===== config.mk =====
export PLATFORM = ihp-sg13g2
export DESIGN_NAME = multicycle_ctrl_flat
export DESIGN_NICKNAME = d
export VERILOG_FILES = /design/src/rtl/cpu_ctrl_pkg.sv /design/src/rtl/multicycle_ctrl_if.sv /design/src/rtl/ctrl_decode.sv /design/src/rtl/multicycle_ctrl.sv /design/src/flat_wrapper.sv
export SDC_FILE = /design/constraint.sdc
export NUM_CORES = 1
export LEC_CHECK = 0
export BUFFER_PORTS_ARGS = -buffer_cell sg13g2_buf_2
export CORE_AREA = 18 18 81 84
export CTS_BUF_LIST = sg13g2_buf_16
export DETAILED_ROUTE_END_ITERATION = 8
export DIE_AREA = 0 0 99 102
export PLACE_DENSITY_LB_ADDON = 0.12
export SETUP_SLACK_MARGIN = 0.15
export SYNTH_ARGS = -nofsm -noshare
export SYNTH_HDL_FRONTEND = slang
export SYNTH_SLANG_ARGS = --single-unit

===== constraint.sdc =====
create_clock -name clk -period 1.3 [get_ports clk]
set_input_delay 0.065 -clock clk [delete_from_list [all_inputs] [get_ports clk]]
set_output_delay 0.065 -clock clk [all_outputs]
set_load 0.05 [all_outputs]

===== src/rtl/cpu_ctrl_pkg.sv =====
// Shared encodings for the multicycle MIPS-subset controller: states, opcodes,
// funct codes and datapath select values.
package cpu_ctrl_pkg;

  typedef enum logic [2:0] {
    StReset  = 3'd0,
    StFetch  = 3'd1,
    StDecode = 3'd2,
    StExec   = 3'd3,
    StMem    = 3'd4,
    StWb     = 3'd5,
    StHalt   = 3'd6
  } state_e;

  typedef enum logic [3:0] {
    ClsAlu     = 4'd0,
    ClsLoad    = 4'd1,
    ClsStore   = 4'd2,
    ClsBeq     = 4'd3,
    ClsBne     = 4'd4,
    ClsJump    = 4'd5,
    ClsJal     = 4'd6,
    ClsSyscall = 4'd7,
    ClsIllegal = 4'd8
  } instr_class_e;

  localparam logic [5:0] OP_RTYPE = 6'h00;
  localparam logic [5:0] OP_J     = 6'h02;
  localparam logic [5:0] OP_JAL   = 6'h03;
  localparam logic [5:0] OP_BEQ   = 6'h04;
  localparam logic [5:0] OP_BNE   = 6'h05;
  localparam logic [5:0] OP_ADDI  = 6'h08;
  localparam logic [5:0] OP_ADDIU = 6'h09;
  localparam logic [5:0] OP_SLTI  = 6'h0A;
  localparam logic [5:0] OP_ANDI  = 6'h0C;
  localparam logic [5:0] OP_ORI   = 6'h0D;
  localparam logic [5:0] OP_XORI  = 6'h0E;
  localparam logic [5:0] OP_LW    = 6'h23;
  localparam logic [5:0] OP_SW    = 6'h2B;

  localparam logic [5:0] FN_SLL     = 6'h00;
  localparam logic [5:0] FN_SRL     = 6'h02;
  localparam logic [5:0] FN_SRA     = 6'h03;
  localparam logic [5:0] FN_SYSCALL = 6'h0C;
  localparam logic [5:0] FN_ADD     = 6'h20;
  localparam logic [5:0] FN_SUB     = 6'h22;
  localparam logic [5:0] FN_AND     = 6'h24;
  localparam logic [5:0] FN_OR      = 6'h25;
  localparam logic [5:0] FN_SLT     = 6'h2A;

  localparam logic [3:0] ALU_ADD = 4'd0;
  localparam logic [3:0] ALU_SUB = 4'd1;
  localparam logic [3:0] ALU_AND = 4'd2;
  localparam logic [3:0] ALU_OR  = 4'd3;
  localparam logic [3:0] ALU_XOR = 4'd4;
  localparam logic [3:0] ALU_SLT = 4'd5;
  localparam logic [3:0] ALU_SLL = 4'd6;
  localparam logic [3:0] ALU_SRL = 4'd7;
  localparam logic [3:0] ALU_SRA = 4'd8;

  localparam logic [1:0] BSEL_RT    = 2'd0;
  localparam logic [1:0] BSEL_SEXT  = 2'd1;
  localparam logic [1:0] BSEL_ZEXT  = 2'd2;
  localparam logic [1:0] BSEL_SHAMT = 2'd3;

  localparam logic [1:0] PCSRC_PC4    = 2'd0;
  localparam logic [1:0] PCSRC_BRANCH = 2'd1;
  localparam logic [1:0] PCSRC_JUMP   = 2'd2;

  localparam logic [1:0] REGDST_RT  = 2'd0;
  localparam logic [1:0] REGDST_RD  = 2'd1;
  localparam logic [1:0] REGDST_R31 = 2'd2;

  localparam logic [1:0] WDSEL_ALU  = 2'd0;
  localparam logic [1:0] WDSEL_MEM  = 2'd1;
  localparam logic [1:0] WDSEL_LINK = 2'd2;

endpackage


===== src/rtl/multicycle_ctrl_if.sv =====
// Instruction and data memory request/acknowledge handshakes.
interface multicycle_ctrl_if;
    logic imem_req;
    logic imem_ack;
    logic dmem_req;
    logic dmem_we;
    logic dmem_ack;

    modport master (output imem_req, dmem_req, dmem_we, input imem_ack, dmem_ack);
    modport slave  (input imem_req, dmem_req, dmem_we, output imem_ack, dmem_ack);
endinterface


===== src/rtl/ctrl_decode.sv =====
// Combinational instruction classifier: opcode/funct to class, ALU op and
// ALU-B source select.
module ctrl_decode
    import cpu_ctrl_pkg::*;
(
    input  logic [31:0]  ir_d,
    output instr_class_e cls,
    output logic [3:0]   alu_op,
    output logic [1:0]   alu_b_sel,
    output logic         is_rtype,
    output logic         legal
);

    logic [5:0] op;
    logic [5:0] funct;
    logic       unused_ir;

    assign op        = ir_d[31:26];
    assign funct     = ir_d[5:0];
    assign unused_ir = ^ir_d[25:6];

    always_comb begin
        cls       = ClsAlu;
        alu_op    = ALU_ADD;
        alu_b_sel = BSEL_RT;
        is_rtype  = (op == OP_RTYPE);
        legal     = 1'b1;
        case (op)
            OP_RTYPE: begin
                case (funct)
                    FN_ADD:     alu_op = ALU_ADD;
                    FN_SUB:     alu_op = ALU_SUB;
                    FN_AND:     alu_op = ALU_AND;
                    FN_OR:      alu_op = ALU_OR;
                    FN_SLT:     alu_op = ALU_SLT;
                    FN_SLL:     begin alu_op = ALU_SLL; alu_b_sel = BSEL_SHAMT; end
                    FN_SRL:     begin alu_op = ALU_SRL; alu_b_sel = BSEL_SHAMT; end
                    FN_SRA:     begin alu_op = ALU_SRA; alu_b_sel = BSEL_SHAMT; end
                    FN_SYSCALL: cls = ClsSyscall;
                    default:    begin cls = ClsIllegal; legal = 1'b0; end
                endcase
            end
            OP_ADDI, OP_ADDIU: alu_b_sel = BSEL_SEXT;
            OP_SLTI:  begin alu_op = ALU_SLT; alu_b_sel = BSEL_SEXT; end
            OP_ANDI:  begin alu_op = ALU_AND; alu_b_sel = BSEL_ZEXT; end
            OP_ORI:   begin alu_op = ALU_OR;  alu_b_sel = BSEL_ZEXT; end
            OP_XORI:  begin alu_op = ALU_XOR; alu_b_sel = BSEL_ZEXT; end
            OP_LW:    begin cls = ClsLoad;  alu_b_sel = BSEL_SEXT; end
            OP_SW:    begin cls = ClsStore; alu_b_sel = BSEL_SEXT; end
            OP_BEQ:   begin cls = ClsBeq; alu_op = ALU_SUB; end
            OP_BNE:   begin cls = ClsBne; alu_op = ALU_SUB; end
            OP_J:     cls = ClsJump;
            OP_JAL:   cls = ClsJal;
            default:  begin cls = ClsIllegal; legal = 1'b0; end
        endcase
    end

endmodule


===== src/rtl/multicycle_ctrl.sv =====
// Multicycle control FSM: sequences fetch/decode/exec/mem/wb and drives all
// datapath selects and enables as Moore decodes of state and the current IR.
module multicycle_ctrl
    import cpu_ctrl_pkg::*;
(
    input  logic              clk,
    input  logic              rst,
    input  logic [31:0]       ir_d,
    input  logic              alu_zero,
    multicycle_ctrl_if.master mem,
    output logic              ir_we,
    output logic              pc_we,
    output logic [1:0]        pc_src,
    output logic [1:0]        alu_b_sel,
    output logic [3:0]        alu_op,
    output logic              reg_we,
    output logic [1:0]        reg_dst,
    output logic [1:0]        wd_sel,
    output logic              halted,
    output logic              illegal
);

    state_e       state_q, state_d;
    logic         illegal_q, illegal_d;
    instr_class_e dec_cls;
    logic [3:0]   dec_alu_op;
    logic [1:0]   dec_b_sel;
    logic         dec_is_rtype;
    logic         dec_legal;
    logic         imem_req, dmem_req, dmem_we;

    ctrl_decode u_decode (
        .ir_d      (ir_d),
        .cls       (dec_cls),
        .alu_op    (dec_alu_op),
        .alu_b_sel (dec_b_sel),
        .is_rtype  (dec_is_rtype),
        .legal     (dec_legal)
    );

    // Async reset forces StReset, so every request/enable drops in the same cycle.
    always_ff @(posedge clk or posedge rst) begin
        if (rst) begin
            state_q   <= StReset;
            illegal_q <= 1'b0;
        end else begin
            state_q   <= state_d;
            illegal_q <= illegal_d;
        end
    end

    always_comb begin
        state_d   = state_q;
        illegal_d = illegal_q;
        imem_req  = 1'b0;
        dmem_req  = 1'b0;
        dmem_we   = 1'b0;
        ir_we     = 1'b0;
        pc_we     = 1'b0;
        pc_src    = PCSRC_PC4;
        alu_b_sel = BSEL_RT;
        alu_op    = ALU_ADD;
        reg_we    = 1'b0;
        reg_dst   = REGDST_RT;
        wd_sel    = WDSEL_ALU;
        halted    = 1'b0;
        case (state_q)
            StReset: state_d = StFetch;
            StFetch: begin
                imem_req = 1'b1;
                if (mem.imem_ack) begin
                    ir_we   = 1'b1;
                    pc_we   = 1'b1;
                    state_d = StDecode;
                end
            end
            StDecode: begin
                if (!dec_legal) begin
                    illegal_d = 1'b1;
                    state_d   = StFetch;
                end else if (dec_cls == ClsSyscall) begin
                    state_d = StHalt;
                end else begin
                    state_d = StExec;
                end
            end
            StExec: begin
                alu_b_sel = dec_b_sel;
                alu_op    = dec_alu_op;
                case (dec_cls)
                    ClsBeq: begin
                        pc_we   = alu_zero;
                        pc_src  = PCSRC_BRANCH;
                        state_d = StFetch;
                    end
                    ClsBne: begin
                        pc_we   = !alu_zero;
                        pc_src  = PCSRC_BRANCH;
                        state_d = StFetch;
                    end
                    ClsJump: begin
                        pc_we   = 1'b1;
                        pc_src  = PCSRC_JUMP;
                        state_d = StFetch;
                    end
                    ClsJal: begin
                        pc_we   = 1'b1;
                        pc_src  = PCSRC_JUMP;
                        reg_we  = 1'b1;
                        reg_dst = REGDST_R31;
                        wd_sel  = WDSEL_LINK;
                        state_d = StFetch;
                    end
                    ClsLoad, ClsStore: state_d = StMem;
                    ClsAlu:            state_d = StWb;
                    default:           state_d = StFetch;
                endcase
            end
            StMem: begin
                dmem_req = 1'b1;
                dmem_we  = (dec_cls == ClsStore);
                if (mem.dmem_ack) begin
                    state_d = (dec_cls == ClsStore) ? StFetch : StWb;
                end
            end
            StWb: begin
                reg_we  = 1'b1;
                reg_dst = dec_is_rtype ? REGDST_RD : REGDST_RT;
                wd_sel  = (dec_cls == ClsLoad) ? WDSEL_MEM : WDSEL_ALU;
                state_d = StFetch;
            end
            StHalt: halted = 1'b1;
            default: state_d = StReset;
        endcase
    end

    assign mem.imem_req = imem_req;
    assign mem.dmem_req = dmem_req;
    assign mem.dmem_we  = dmem_we;
    assign illegal      = illegal_q;

endmodule


===== src/flat_wrapper.sv =====
// flat-port wrapper written by rule: the top's interface ports become plain ports
module multicycle_ctrl_flat import cpu_ctrl_pkg::*;
  (clk, rst, ir_d, alu_zero, ir_we, pc_we, pc_src, alu_b_sel, alu_op, reg_we, reg_dst, wd_sel, halted, illegal, mem_imem_req, mem_dmem_req, mem_dmem_we, mem_imem_ack, mem_dmem_ack);
  multicycle_ctrl_if mem_i ();
  input  logic clk;
  input  logic rst;
  input  logic [31:0] ir_d;
  input  logic alu_zero;
  output logic ir_we;
  output logic pc_we;
  output logic [1:0] pc_src;
  output logic [1:0] alu_b_sel;
  output logic [3:0] alu_op;
  output logic reg_we;
  output logic [1:0] reg_dst;
  output logic [1:0] wd_sel;
  output logic halted;
  output logic illegal;
  output wire logic [$bits(mem_i.imem_req)-1:0] mem_imem_req;
  output wire logic [$bits(mem_i.dmem_req)-1:0] mem_dmem_req;
  output wire logic [$bits(mem_i.dmem_we)-1:0] mem_dmem_we;
  input wire logic [$bits(mem_i.imem_ack)-1:0] mem_imem_ack;
  input wire logic [$bits(mem_i.dmem_ack)-1:0] mem_dmem_ack;
  assign mem_imem_req = mem_i.imem_req;
  assign mem_dmem_req = mem_i.dmem_req;
  assign mem_dmem_we = mem_i.dmem_we;
  assign mem_i.imem_ack = mem_imem_ack;
  assign mem_i.dmem_ack = mem_dmem_ack;
  multicycle_ctrl u_core (.clk(clk), .rst(rst), .ir_d(ir_d), .alu_zero(alu_zero), .mem(mem_i), .ir_we(ir_we), .pc_we(pc_we), .pc_src(pc_src), .alu_b_sel(alu_b_sel), .alu_op(alu_op), .reg_we(reg_we), .reg_dst(reg_dst), .wd_sel(wd_sel), .halted(halted), .illegal(illegal));
endmodule

===== ihp-sg13g2_excerpts/config.mk =====
# From ihp-sg13g2/config.mk (excerpt)
# The design's config.mk overrides what is set with ?=.
export DONT_USE_CELLS += \
sg13g2_lgcp_1 \
sg13g2_sighold \
sg13g2_slgcp_1 \
sg13g2_dfrbp_2
export CORE_MARGIN ?= 17.5
export PLACE_DENSITY ?= 0.65
export MIN_ROUTING_LAYER    ?= Metal2
export MAX_ROUTING_LAYER    ?= Metal5

===== ihp-sg13g2_excerpts/tech.lef =====
# From ihp-sg13g2/lef/sg13g2_tech.lef (excerpt)
LAYER Metal1
  TYPE ROUTING ;
  DIRECTION HORIZONTAL ;
  PITCH 0.42 ;
  WIDTH 0.16 ;
END Metal1
LAYER Metal2
  TYPE ROUTING ;
  DIRECTION VERTICAL ;
  PITCH 0.48 ;
  WIDTH 0.20 ;
END Metal2
LAYER Metal3
  TYPE ROUTING ;
  DIRECTION HORIZONTAL ;
  PITCH 0.42 ;
  WIDTH 0.20 ;
END Metal3
LAYER Metal4
  TYPE ROUTING ;
  DIRECTION VERTICAL ;
  PITCH 0.48 ;
  WIDTH 0.20 ;
END Metal4
LAYER Metal5
  TYPE ROUTING ;
  DIRECTION HORIZONTAL ;
  PITCH 0.42 ;
  WIDTH 0.20 ;
END Metal5
# From ihp-sg13g2/lef/sg13g2_stdcell.lef (excerpt)
SITE CoreSite
  CLASS CORE ;
  SIZE 0.48 BY 3.78 ;
END CoreSite

===== ihp-sg13g2_excerpts/setRC.tcl =====
# From ihp-sg13g2/setRC.tcl (excerpt)
# Resistance in kohm and capacitance in pF, per um of wire. Final timing uses extracted values instead.
set_layer_rc -layer Metal2 -resistance 2.53519E-03 -capacitance 1.69121E-04
set_layer_rc -layer Metal3 -resistance 1.54329E-03 -capacitance 1.82832E-04
set_layer_rc -layer Metal4 -resistance 6.31424E-04 -capacitance 1.66454E-04
set_layer_rc -layer Metal5 -resistance 6.84051E-04 -capacitance 8.57431E-05
set_wire_rc -signal -resistance 2.07259E-03 -capacitance 1.73072E-04
set_wire_rc -clock -resistance 2.48603E-03 -capacitance 1.44812E-04

===== ihp-sg13g2_excerpts/cells.lib =====
/* Excerpt of the cell library that the flow read, with its values unchanged. It holds, for a
   selection of cell families, the type with the most total area after synthesis of the first run.
   Some cells of the worst setup path after layout of the first run are included. Delay tables are
   given for some arcs of that path, cut to the rows and columns near its slews and loads.
   Everything else is left out. */
/* ihp-sg13g2/lib/sg13g2_stdcell_typ_1p20V_25C.lib */
library (sg13g2_stdcell_typ_1p20V_25C) {
  delay_model : table_lookup;
  capacitive_load_unit (1,pf);
  leakage_power_unit : "1pW";
  time_unit : "1ns";
  voltage_unit : "1V";
  input_threshold_pct_fall : 50;
  input_threshold_pct_rise : 50;
  nom_temperature : 25;
  nom_voltage : 1.2;
  output_threshold_pct_fall : 50;
  output_threshold_pct_rise : 50;
  slew_lower_threshold_pct_fall : 20;
  slew_lower_threshold_pct_rise : 20;
  slew_upper_threshold_pct_fall : 80;
  slew_upper_threshold_pct_rise : 80;
  operating_conditions (sg13g2_stdcell_typ_1p20V_25C) {
    process : 1;
    temperature : 25;
    voltage : 1.2;
  }
  lu_table_template (TIMING_DELAY_7x7ds1) {
    variable_1 : input_net_transition;
    variable_2 : total_output_net_capacitance;
  }
  cell (sg13g2_buf_2) {
    area : 9.072;
    pin (X) {
      direction : "output";
      function : "A";
      timing () {
        related_pin : "A";
        timing_sense : positive_unate;
        timing_type : combinational;
        cell_rise (TIMING_DELAY_7x7ds1) {
          index_1 ("0.0186, 0.0966, 0.174");
          index_2 ("0.0468, 0.078, 0.1296");
          values ( \
            "0.126202, 0.169967, 0.241918", \
            "0.164723, 0.20844, 0.280341", \
            "0.190429, 0.234213, 0.306203" \
          );
        }
      }
    }
    pin (A) {
      direction : "input";
      capacitance : 0.00261926;
      rise_capacitance : 0.002663;
      fall_capacitance : 0.00257552;
    }
  }
  cell (sg13g2_dfrbpq_1) {
    area : 48.9888;
    cell_leakage_power : 510.516;
    pin (Q) {
      direction : "output";
      function : "IQ";
    }
    pin (CLK) {
      direction : "input";
      capacitance : 0.00276968;
      rise_capacitance : 0.00296935;
      fall_capacitance : 0.00253673;
    }
    pin (D) {
      direction : "input";
      capacitance : 0.00141962;
      rise_capacitance : 0.00140953;
      fall_capacitance : 0.00142972;
    }
    pin (RESET_B) {
      direction : "input";
      capacitance : 0.00508666;
      rise_capacitance : 0.00509659;
      fall_capacitance : 0.00507838;
    }
    ff (IQ,IQN) {
      clear : "RESET_B'";
      clocked_on : "CLK";
      next_state : "D";
    }
  }
  cell (sg13g2_inv_1) {
    area : 5.4432;
    cell_leakage_power : 63.0032;
    pin (Y) {
      direction : "output";
      function : "!(A)";
      timing () {
        related_pin : "A";
        timing_sense : negative_unate;
        timing_type : combinational;
        cell_rise (TIMING_DELAY_7x7ds1) {
          index_1 ("0.0186, 0.0966, 0.174");
          index_2 ("0.001, 0.0234");
          values ( \
            "0.0205647, 0.0848969", \
            "0.0398334, 0.127379", \
            "0.0494593, 0.16103" \
          );
        }
      }
    }
    pin (A) {
      direction : "input";
      capacitance : 0.00286745;
      rise_capacitance : 0.0029192;
      fall_capacitance : 0.00281571;
    }
  }
  cell (sg13g2_nand2_1) {
    area : 7.2576;
    cell_leakage_power : 81.2456;
    pin (Y) {
      direction : "output";
      function : "!(A*B)";
    }
    pin (A) {
      direction : "input";
      capacitance : 0.00288593;
      rise_capacitance : 0.00292764;
      fall_capacitance : 0.00284422;
    }
    pin (B) {
      direction : "input";
      capacitance : 0.00297812;
      rise_capacitance : 0.00309603;
      fall_capacitance : 0.0028602;
    }
  }
  cell (sg13g2_nand4_1) {
    area : 10.8864;
    pin (Y) {
      direction : "output";
      function : "!(A*B*C*D)";
      timing () {
        related_pin : "D";
        timing_sense : negative_unate;
        timing_type : combinational;
        cell_fall (TIMING_DELAY_7x7ds1) {
          index_1 ("0.0186, 0.0966");
          index_2 ("0.001, 0.0234");
          values ( \
            "0.0829563, 0.26089", \
            "0.108794, 0.289985" \
          );
        }
      }
    }
    pin (A) {
      direction : "input";
      capacitance : 0.00287103;
      rise_capacitance : 0.00290247;
      fall_capacitance : 0.00283958;
    }
    pin (B) {
      direction : "input";
      capacitance : 0.00301034;
      rise_capacitance : 0.00310698;
      fall_capacitance : 0.00291369;
    }
    pin (C) {
      direction : "input";
      capacitance : 0.00302907;
      rise_capacitance : 0.00313842;
      fall_capacitance : 0.00291972;
    }
    pin (D) {
      direction : "input";
      capacitance : 0.00299934;
      rise_capacitance : 0.00312127;
      fall_capacitance : 0.00287742;
    }
  }
  cell (sg13g2_nor2_1) {
    area : 7.2576;
    cell_leakage_power : 82.9235;
    pin (Y) {
      direction : "output";
      function : "!(A+B)";
    }
    pin (A) {
      direction : "input";
      capacitance : 0.00304068;
      rise_capacitance : 0.00301218;
      fall_capacitance : 0.00306918;
    }
    pin (B) {
      direction : "input";
      capacitance : 0.00291906;
      rise_capacitance : 0.00299277;
      fall_capacitance : 0.00284534;
    }
  }
  cell (sg13g2_nor3_2) {
    area : 16.3296;
    pin (Y) {
      direction : "output";
      function : "!(A+B+C)";
      timing () {
        related_pin : "B";
        timing_sense : negative_unate;
        timing_type : combinational;
        cell_rise (TIMING_DELAY_7x7ds1) {
          index_1 ("0.0186, 0.0966");
          index_2 ("0.001, 0.0468, 0.078");
          values ( \
            "0.0646975, 0.269395, 0.406645", \
            "0.0892436, 0.298488, 0.43628" \
          );
        }
      }
    }
    pin (A) {
      direction : "input";
      capacitance : 0.00575969;
      rise_capacitance : 0.00569391;
      fall_capacitance : 0.00582547;
    }
    pin (B) {
      direction : "input";
      capacitance : 0.0057518;
      rise_capacitance : 0.00575015;
      fall_capacitance : 0.00575344;
    }
    pin (C) {
      direction : "input";
      capacitance : 0.00557185;
      rise_capacitance : 0.00574315;
      fall_capacitance : 0.00540054;
    }
  }
  cell (sg13g2_o21ai_1) {
    area : 9.072;
    cell_leakage_power : 126.64;
    pin (Y) {
      direction : "output";
      function : "!((A1+A2)*B1)";
    }
    pin (A1) {
      direction : "input";
      capacitance : 0.00337155;
      rise_capacitance : 0.00346418;
      fall_capacitance : 0.00327892;
    }
    pin (A2) {
      direction : "input";
      capacitance : 0.0033406;
      rise_capacitance : 0.00352754;
      fall_capacitance : 0.00315366;
    }
    pin (B1) {
      direction : "input";
      capacitance : 0.00320963;
      rise_capacitance : 0.00329962;
      fall_capacitance : 0.00311964;
    }
  }
}

## Use of the excerpt's cells after synthesis of the first run

Cells by type:

| cell | number | area (µm²) |
|---|---|---|
| dfrbpq_1 | 4 | 196.0 |
| nor2_1 | 14 | 101.6 |
| o21ai_1 | 10 | 90.7 |
| nand2_1 | 11 | 79.8 |
| inv_1 | 12 | 65.3 |
| nand4_1 | 5 | 54.4 |
| nor3_2 | 1 | 16.3 |
| types not in the excerpt (18) | 55 | 602.2 |
| all cells | 112 | 1206.4 |

## Cell delays on the worst setup path of the routed design of the first run

Extracted parasitics: loads include the wires, and delays are computed at the effective capacitance, not at the whole load.

| start of the path | value |
|---|---|
| kind | input-to-output |
| arrival at the input port | 0.0650 ns |

Arcs:

| cell | pins | edges | input wire delay (ns) | input slew (ns) | load capacitance (pF) | cell delay (ns) | output arrival (ns) |
|---|---|---|---|---|---|---|---|
| buf_2 | A -> X | fall -> fall | 0.0000 | 0.0001 | 0.0353 | 0.0980 | 0.1630 |
| inv_1 | A -> Y | fall -> rise | 0.0004 | 0.0656 | 0.0176 | 0.0900 | 0.2535 |
| nand4_1 | D -> Y | rise -> fall | 0.0001 | 0.0852 | 0.0110 | 0.1859 | 0.4395 |
| nor2_2 | A -> Y | fall -> rise | 0.0002 | 0.1576 | 0.0099 | 0.1053 | 0.5449 |
| buf_1 | A -> X | rise -> rise | 0.0000 | 0.0701 | 0.0046 | 0.0822 | 0.6272 |
| nand3_1 | C -> Y | rise -> fall | 0.0000 | 0.0299 | 0.0069 | 0.0968 | 0.7240 |
| nor3_2 | B -> Y | fall -> rise | 0.0001 | 0.0962 | 0.0034 | 0.1000 | 0.8242 |
| buf_2 | A -> X | rise -> rise | 0.0000 | 0.0736 | 0.0522 | 0.1605 | 0.9847 |

| at the end point | value |
|---|---|
| arrival time | 0.9854 ns |
| data required time | 1.2350 ns |
| setup slack | 0.2496 ns |

==> results of run 1 <==
-- power by group through the flow --
stage                     combinational, µW  clock, µW  sequential (µW)
after floorplan                         189          0              241
after global placement                  286          0              232
after detailed placement                287          0              232
after CTS                               289        407              231
after global routing                    330        414              236
final                                   296        403              230
-- area by class of cell --
type	count	area [µm²]
Inverter	12	72.6
Sequential cell	4	198
Fill cell	281	2210
Clock buffer	3	136
Timing Repair Buffer	45	448
Clock inverter	1	5.44
Multi-Input combinational cell	94	940
-- timing repair --
| item | CTS | global route |
|---|---|---|
| endpoints found under the setup margin | 1 | 8 |
| setup buffers | 1 | 5 |
| gates resized for setup | 0 | 12 |
| pin swaps | 0 | 6 |
| hold buffers | 0 | 0 |
-- worst max-delay path: cells and delay by family --
family / cells / cell delay (ns)
AND/OR/NAND/NOR: 4 / 0.50
buffers and inverters: 4 / 0.43
-- routing by layer --
| metal | track usage [%] | vias up | wire length (µm) |
|---|---|---|---|
| Metal1 | - | 489 | - |
| Metal2 | 11.6 | 407 | 1750 |
| Metal3 | 8.14 | 7 | 1640 |
| Metal4 | 0 | 0 | 23 |
| Metal5 | 0 | - | 0 |
-- flip-flops by register name, summed over array words and instances (netlist names) --
register	cells
u_core.illegal	1
u_core.state_q	3
-- through the flow --
step                worst slack, ns  instances  hold slack [ns]
global placement              0.173        149            0.263
global route                  0.159        159            0.198
floorplan                    0.0600        112            0.177
finish                        0.250        159            0.154
detailed placement            0.158        149            0.273
CTS                           0.155        154            0.152
-- placed cells by master, fill, tap and decap left out, types with 3 or more instances in the layout --
cell	synthesis	final
o21ai_1	10	10
buf_2	0	32
a22oi_1	5	5
buf_16	1	3
nand2_1	11	9
nor2_1	14	14
buf_1	1	8
nor3_2	1	3
buf_8	0	3
inv_1	12	11
and2_1	5	5
nand4_1	5	5
dfrbpq_1	4	3
nand2b_1	5	5
nand3_1	8	8
a21oi_2	0	4
a21o_1	3	3
nor2b_1	7	6
-- final timing paths --
| path | to | slack, ns | cells after the start |
|---|---|---|---|
| setup / recovery | alu_op[3] | 0.25 | 8 |
| hold / removal | u_core.state_q[0] | 0.15 | 3 |
| setup reg to reg | u_core.state_q[1] | 0.42 | 7 |
| hold reg to reg | u_core.illegal | 0.28 | 1 |
| max in group asynchronous | u_core.state_q[0] | 1.06 | 2 |
| min in group asynchronous | u_core.illegal | 0.22 | 2 |
-- cell families after synthesis --
kind of cell           Yosys count  share of synthesized area (%)
flip-flops                       4                           16.2
buffers and inverters           14                           9.78
AO/OA/AOI/OAI                   26                           22.1
multiplexers                     2                           3.01
AND/OR/NAND/NOR                 65                           47.7
XOR/XNOR                         1                           1.20
==> summary.txt, run 1 <==
Synth
  • Ys Warns: 1
  • Most common cell in the netlist: nor2_1
  • Top cells by count, synth: nor2_1, inv_1, nand2_1, o21ai_1, nand3_1
  • Area leader, netlist: dfrbpq_1
  • Post-synth top area share: between 10% and 20%
  • Top cells by area, synth: dfrbpq_1, nor2_1, o21ai_1
  • Synthesized area per cell: around 11 µm²
  • Sequential share of the synthesized area: about 16%
  • Syn_nets: about 150
  • Seq cells post-synth: 4
  • Post-synth top flop: dfrbpq_1
  • Netlist cell types: 25
  • Gate Count Post-Synth: 112
  • Mapped Area: 1210 µm²

Global route
  • GR Overflow Total: 0
  • Global-route wire length before repair: around 5600 µm
  • Initial antenna violation count: 0
  • Vias in the first global route: 986
  • Largest net degree at the start of global routing: 9
  • Total track usage: under 10%

Routing
  • Drt total wl: 3410 µm
  • First-pass DRT Iterations: 4
  • Initial DRC count: between 50 and 60
  • Post-route ant nets: 0
  • Vias per inst: about 5.7
  • DRC: 0
  • Vias: between 900 and 1000
  • WL/cell: about 21 µm

Timing
  • Slew Limit Fails: 0
  • Fmax: between 0.9 and 1 GHz
  • Finish-stage setup viols: 0
  • RSZ-0062 raised after global routing: false
  • Fin crit period: about 1.1 ns
  • Max-fanout violation count: 0
  • Tcrit/Tclk final: roughly four fifths
  • Tightest Pin Transition: around 0.23 ns
  • Setup TNS after final layout: 0 ns
  • Clock Skews: around 0.00086 ns
  • Number of hold violations in the final report: 0
  • Rel. slew slack: between 90% and 100%

Critical path
  • Beginning of the critical path: ir_d[28]
  • CP Launch Type: input port
  • Reg-to-reg startpoint: u_core.state_q[0]
  • Critical path type: input port to primary output
  • Slowest-stage cell, CP: nand4_1
  • Crit path cell chain: buf_2, inv_1, nand4_1, nor2_2, buf_1, nand3_1, nor3_2, buf_2
  • Critical Path RT: about 1.2 ns
  • Most Frequent Cell on Critical Path: buf_2
  • Critical Path End Type: primary output
  • CP Data Arrival Time: 0.99 ns
  • Crit-path max FO: 8
  • Slowest cell delay on critical path: about 0.19 ns

Min path
  • Hold path start: mem_dmem_ack
  • Hold crit path type: input port to flip-flop

Cells and area
  • Cell area after layout: roughly 1800 µm²
  • ANT cells: 0
  • Share of layout cells above drive strength 1: roughly a third
  • Area grow syn2layout: 49.2%
  • Final core occ: between 40% and 50%
  • Nets@finish: just under 200

Placement
  • Buffers on Ports: 36
  • GPL Wtd Cong: just over 0.5
  • DP Area: 1550 µm²
  • Placed wire-length estimate: 2870 µm

Clock network
  • CTS buffer count: 3
  • Clock tree buffer depth: 2
  • Num Clock Sinks: 4
  • Clock slew seen by the registers of the worst setup and hold paths: around 0.020 ns
  • Worst skew pair latency: about 0.12 ns
  • Root buffer cell: buf_16
  • CTS tree: done
  • H-tree Lvls: 1

Run status
  • Outcome: completed

Floorplan
  • Die Ht: between 100 and 150 µm
  • Die Area: just over 10000 µm²
  • FP Rows: 17
  • CORE AREA: between 4000 and 5000 µm²
  • Die width: just under 100 µm
  • N_taps: 0
  • # IOs: 57
  • Initial core utilization: 30.1%

Power and ir drop
  • Clock share of power: 43.4%
  • Power density cells: about 520 nW/µm²
  • Leakage: 0.145 µW
  • Power Internal: about 650 µW
  • Sequential power share: roughly a quarter
  • Total power draw: just over 900 µW
  • Sw Share: roughly 30%
  • Combinational Power Share: a little under a third
  • Worst vdd ir: roughly 0.015 V
  • Switching power: around 280 µW

Job
  • Max-Cap Viols: 0
(Power assumes the default switching activity.)
==> run 2: changes to the inputs <==
Clock period 1.3 ns to 0.9 ns, I/O delays scaled along.
==> run 2 against run 1 <==
Net effect:
- first-iteration DRC count is 39% lower
- critical path type is now flip-flop to primary output
- utilization up 18 points
- final area grew 39%
- cell count up 24%
- the flow now finishes with violations (setup timing)
- die area is the same
- global-route usage is 1.0 points higher
==> summary.txt, run 2 (synthesis results as in run 1) <==
Placement
  • GPL Wtd Cong: just under 0.5
  • Placed wire-length estimate: between 3000 and 4000 µm
  • Buffers on Ports: 36

Timing
  • Max-fanout violation count: 0
  • Number of hold violations in the final report: 0
  • Worst setup margin: -0.0704 ns
  • Fmax: ~1.0 GHz
  • Fin crit period: roughly 0.97 ns
  • Finish-stage setup viols: 14
  • Final hold slack: about 0.12 ns
  • Tcrit/Tclk final: 108%
  • Clock Skews: approximately 0.00084 ns
  • Slew Limit Fails: 0
  • Tightest Pin Transition: about 0.19 ns
  • RSZ-0062 raised after global routing: true
  • Rel. slew slack: about 92%

Routing
  • Metal3 wire len: about 1600 µm
  • WL/cell: 21.6 µm
  • Vias per inst: roughly 5.3
  • Wire length on Metal2: roughly 2600 µm
  • Metal4 wire length: ~58 µm
  • Drt total wl: 4250 µm
  • First-pass DRT Iterations: 4
  • Initial DRC count: 35
  • DRC: 0
  • Vias: approximately 1000
  • Post-route ant nets: 0

Cells and area
  • Most common cell after layout, fill and taps aside: buf_2
  • Area grow syn2layout: 108%
  • Reg with most FFs: u_core.state_q
  • Max reg flops: 3
  • ANT cells: 0
  • Number of fill cells: between 200 and 250
  • Share of layout cells above drive strength 1: a little under half
  • Reg area: 201 µm²
  • Multi-input gate area: ~1000 µm²
  • Most frequent cells in the layout: buf_2, buf_1, buf_8
  • Nets@finish: 236

Clock network
  • Root buffer cell: buf_16
  • H-tree Lvls: 1
  • Worst skew pair latency: 0.12 ns
  • Clock tree buffer depth: 2
  • Clock slew seen by the registers of the worst setup and hold paths: about 0.020 ns
  • Hold_buf cts: 0
  • CTS buffer count: 3
  • CTS tree: done
  • Num Clock Sinks: 4

Floorplan
  • CORE AREA: approximately 4000 µm²
  • Die Area: between 10000 and 15000 µm²
  • Die width: approximately 99 µm
  • N_taps: 0
  • Die Ht: 102 µm
  • Initial core utilization: approximately 30%
  • FP Rows: 17
  • # IOs: 57

Power and ir drop
  • Worst vdd ir: between 0.001 and 0.0015 V
  • Total power draw: around 1600 µW
  • Leakage: 0.124 µW
  • Power density cells: between 600 and 700 nW/µm²

Critical path
  • Critical Path RT: 0.85 ns
  • Crit-path max FO: 3
  • CP Data Arrival Time: around 0.93 ns
  • CP Launch Type: flip-flop
  • Critical Path End Type: primary output
  • Critical path type: flip-flop to primary output

Global route
  • GR Overflow Total: 0
  • Vias in the first global route: 1126
  • Largest net degree at the start of global routing: 7
  • Initial antenna violation count: 0
  • Total track usage: 5.90%
  • Global-route wire length before repair: just under 7000 µm

Job
  • Max-Cap Viols: 0

Run status
  • Outcome: finished with violations
  • Failing checks: setup timing

Min path
  • Hold crit path type: input port to flip-flop
[run 2: changes by cell type in the layout (fill, tap and decap cells not counted), moves of 4 or more]
cell    delta
buf_1     +21
buf_8     +17
nor2_1     -4
nor2_2     +4
[run 2: worst max-delay path, cell delays in order (launching register included)]
cell and delay [ns]:
dfrbpq_2 0.18, nor2b_2 0.13, buf_2 0.10, and2_2 0.11, nand2_2 0.08, o21ai_1 0.06
buf_4 0.15
[run 2: power by group]
| part | switching (µW) | internal (µW) |
|---|---|---|
| sequential | 25.5 | 303 |
| clock | 92.5 | 483 |
| combinational | 366 | 332 |
[run 2: final timing paths]
check	startpoint	end	slack [ns]	cells after the start
worst max register to register	u_core.state_q[0]	u_core.state_q[2]	0	6
worst min register to register	u_core.illegal	u_core.illegal	0.28	1
max in group asynchronous	rst	u_core.state_q[1]	0.68	2
min in group asynchronous	rst	u_core.state_q[0]	0.20	2
worst min-delay path	mem_dmem_ack	u_core.state_q[0]	0.12	3
worst max-delay path	u_core.state_q[0]	pc_we	-0.07	6
[run 2: metrics by stage]
stage          cell area (µm²)  setup TNS, ns  util (%)  setup slack, ns  cells
2_1_floorplan             1340          -1.37         -           -0.291    112
3_3_place_gp              1820         -0.670      45.4           -0.149    179
3_5_place_dp              1820         -0.847      45.4           -0.154    179
4_1_cts                   2430         -0.445      60.5          -0.0659    193
5_1_grt                   2510          -1.76      62.5           -0.150    197
6_report                  2510         -0.463      62.5          -0.0704    197
[run 2: area by class of cell]
cell class                 count  share of cell area [%]
clock buffer                   3                    5.43
multi-input combinational     94                    39.8
timing repair buffer          84                    43.4
inverter                      12                    3.26
sequential                     4                    8.04
[run 2: layer usage]
metal   share of wire [%]  vias up  GRT usage, %
Metal5                  0        -             0
Metal4                1.4        0        0.0940
Metal3                 39       17          8.88
Metal2                 60      467          15.3
Metal1                  -      564             -
[run 2: timing repair]
action,4_1_cts,5_1_grt
pin swaps,13,13
gates resized for setup,55,9
endpoints found under the setup margin,23,23
endpoints found under the hold margin,0,0
setup buffers,11,4
==> run 3: changes to the inputs <==
Settings changed: CAP_MARGIN from default to 5, CORE_AREA 18 18 81 84 to default, CORE_UTILIZATION from default to 30, DIE_AREA 0 0 99 102 to default.
==> run 3 against run 2 <==
Net effect:
- the flow still finishes with violations (setup timing)
- register-to-register slack better by 0.03 ns
- cell count is 4.1% higher
- sequential cell count stayed put
- wire length is 1.8% lower
- combinational power is 3.3% higher
- die area is 4.1% lower
- first-iteration DRC count is 120% higher
- utilization is 8.0 points higher
- count of clock-buffer cells in the layout stayed put
- non-clock buffer count is 8 higher
- fmax is 1.7% lower
- final area is 7.0% higher
- critical path type is now input port to primary output
==> summary.txt, run 3 (synthesis results as in run 1) <==
Power and ir drop
  • Worst vdd ir: between 0.003 and 0.004 V
  • Leakage: between 0.1 and 0.15 µW
  • Power density cells: ~610 nW/µm²

Global route
  • Initial antenna violation count: 0
  • Global-route wire length before repair: around 6700 µm
  • Vias in the first global route: roughly 1100
  • Total track usage: between 6 and 7%
  • Largest net degree at the start of global routing: 7
  • GR Overflow Total: 0

Cells and area
  • Max reg flops: 3
  • Nets@finish: between 200 and 250
  • Area grow syn2layout: 122%
  • Reg with most FFs: u_core.state_q
  • Share of layout cells above drive strength 1: 47.8%
  • Most frequent cells in the layout: buf_1, buf_2, buf_8
  • Most common cell after layout, fill and taps aside: buf_1
  • Final core occ: 70.5%
  • ANT cells: 0

Timing
  • Tightest Pin Transition: 0.203 ns
  • Slew Limit Fails: 0
  • Max-fanout violation count: 0
  • Rel. slew slack: a little over 90%
  • Fmax: slightly above 1 GHz
  • Worst setup margin: -0.0868 ns
  • Number of hold violations in the final report: 0
  • Tcrit/Tclk final: 110%
  • Clock Skews: between 0.00015 and 0.0002 ns
  • Fin crit period: 0.987 ns
  • Finish-stage setup viols: 18
  • RSZ-0062 raised after global routing: true

Clock network
  • CTS tree: done
  • H-tree Lvls: 1
  • CTS buffer count: 3
  • Worst skew pair latency: around 0.11 ns
  • Num Clock Sinks: 4
  • Clock tree buffer depth: 2
  • Clock slew seen by the registers of the worst setup and hold paths: roughly 0.020 ns
  • Root buffer cell: buf_16

Placement
  • Buffers on Ports: 36
  • Dpl ws: -0.113 ns
  • GPL Wtd Cong: 0.517
  • Placed wire-length estimate: about 3100 µm

Critical path
  • Worst Reg2Reg Path Length in Cells: 8
  • Critical Path End Type: primary output
  • Crit-path max FO: 2
  • CP Data Arrival Time: 0.94 ns
  • CP Launch Type: input port
  • Critical path type: input port to primary output
  • Critical Path RT: 0.85 ns

Floorplan
  • CORE AREA: around 3800 µm²
  • N_taps: 0
  • Die width: roughly 98 µm
  • Die Ht: a little under 100 µm
  • # IOs: 57
  • Initial core utilization: a little under a third
  • FP Rows: 16
  • Die Area: 9690 µm²

Routing
  • WL/cell: slightly above 20 µm
  • Vias: about 1100
  • Initial DRC count: 76
  • Vias per inst: 5.33
  • Post-route ant nets: 0
  • DRC: 0
  • First-pass DRT Iterations: 4
  • Drt total wl: around 4200 µm

Run status
  • Outcome: finished with violations
  • Failing checks: setup timing

Job
  • Max-Cap Viols: 0

Min path
  • Hold crit path type: input port to flip-flop
  • Hold Crit Depth: 3
==> run 3: metrics by stage <==
stage / setup TNS, ns / hold WS [ns] / cell area [µm²] / total power (µW) / std cells
finish: -0.765 / 0.128 / 2680 / 1630 / 205
detailed placement: -0.686 / 0.246 / 1830 / 841 / 179
floorplan: -1.37 / 0.157 / 1340 / 652 / 112
global route: -2.20 / 0.151 / 2680 / 1690 / 205
CTS: -0.305 / 0.126 / 2560 / 1580 / 197
global placement: -0.497 / 0.247 / 1830 / 839 / 179
==> run 3: path summary, 6_finish.rpt <==
kind	endpoint	slack, ns	from
worst max-delay path	pc_we	-0.09	ir_d[30]
worst min-delay path	u_core.state_q[0]	0.13	mem_dmem_ack
worst max register to register	u_core.state_q[1]	0.03	u_core.state_q[0]
worst min register to register	u_core.illegal	0.29	u_core.illegal
max in group asynchronous	u_core.state_q[1]	0.68	rst
min in group asynchronous	u_core.state_q[2]	0.20	rst
==> run 3: critical path: stages <==
cell and delay (ns):
buf_16 0.06, nor3_2 0.11, buf_1 0.09, buf_1 0.07, buf_2 0.08, nand3_1 0.10
buf_2 0.12, o21ai_1 0.11, buf_4 0.16
==> run 3: power by group <==
| part | switching (µW) | internal (µW) |
|---|---|---|
| Sequential | 30.6 | 303 |
| Clock | 87.5 | 483 |
| Combinational | 364 | 357 |
==> run 3: layout make-up <==
cell class / count / area (µm²)
Sequential cell: 4 / 201
Multi-Input combinational cell: 94 / 1010
Clock buffer: 3 / 136
Inverter: 12 / 81.6
Fill cell: 189 / 1120
Timing Repair Buffer: 92 / 1250
==> run 3: repair_timing <==
action | 4_1_cts | 5_1_grt
hold buffers | 0 | 0
gates resized for setup | 66 | 11
setup endpoints to repair | 23 | 23
pin swaps | 21 | 16
setup buffers | 15 | 8
==> run 3: per-layer routing <==
metal	vias to the layer above	wire [µm]	global-route usage, %	share of wire, %
Metal5	-	0	0	0
Metal4	0	106	0	2.5
Metal3	20	1670	8.59	40
Metal1	582	-	-	-
Metal2	491	2400	17.3	57
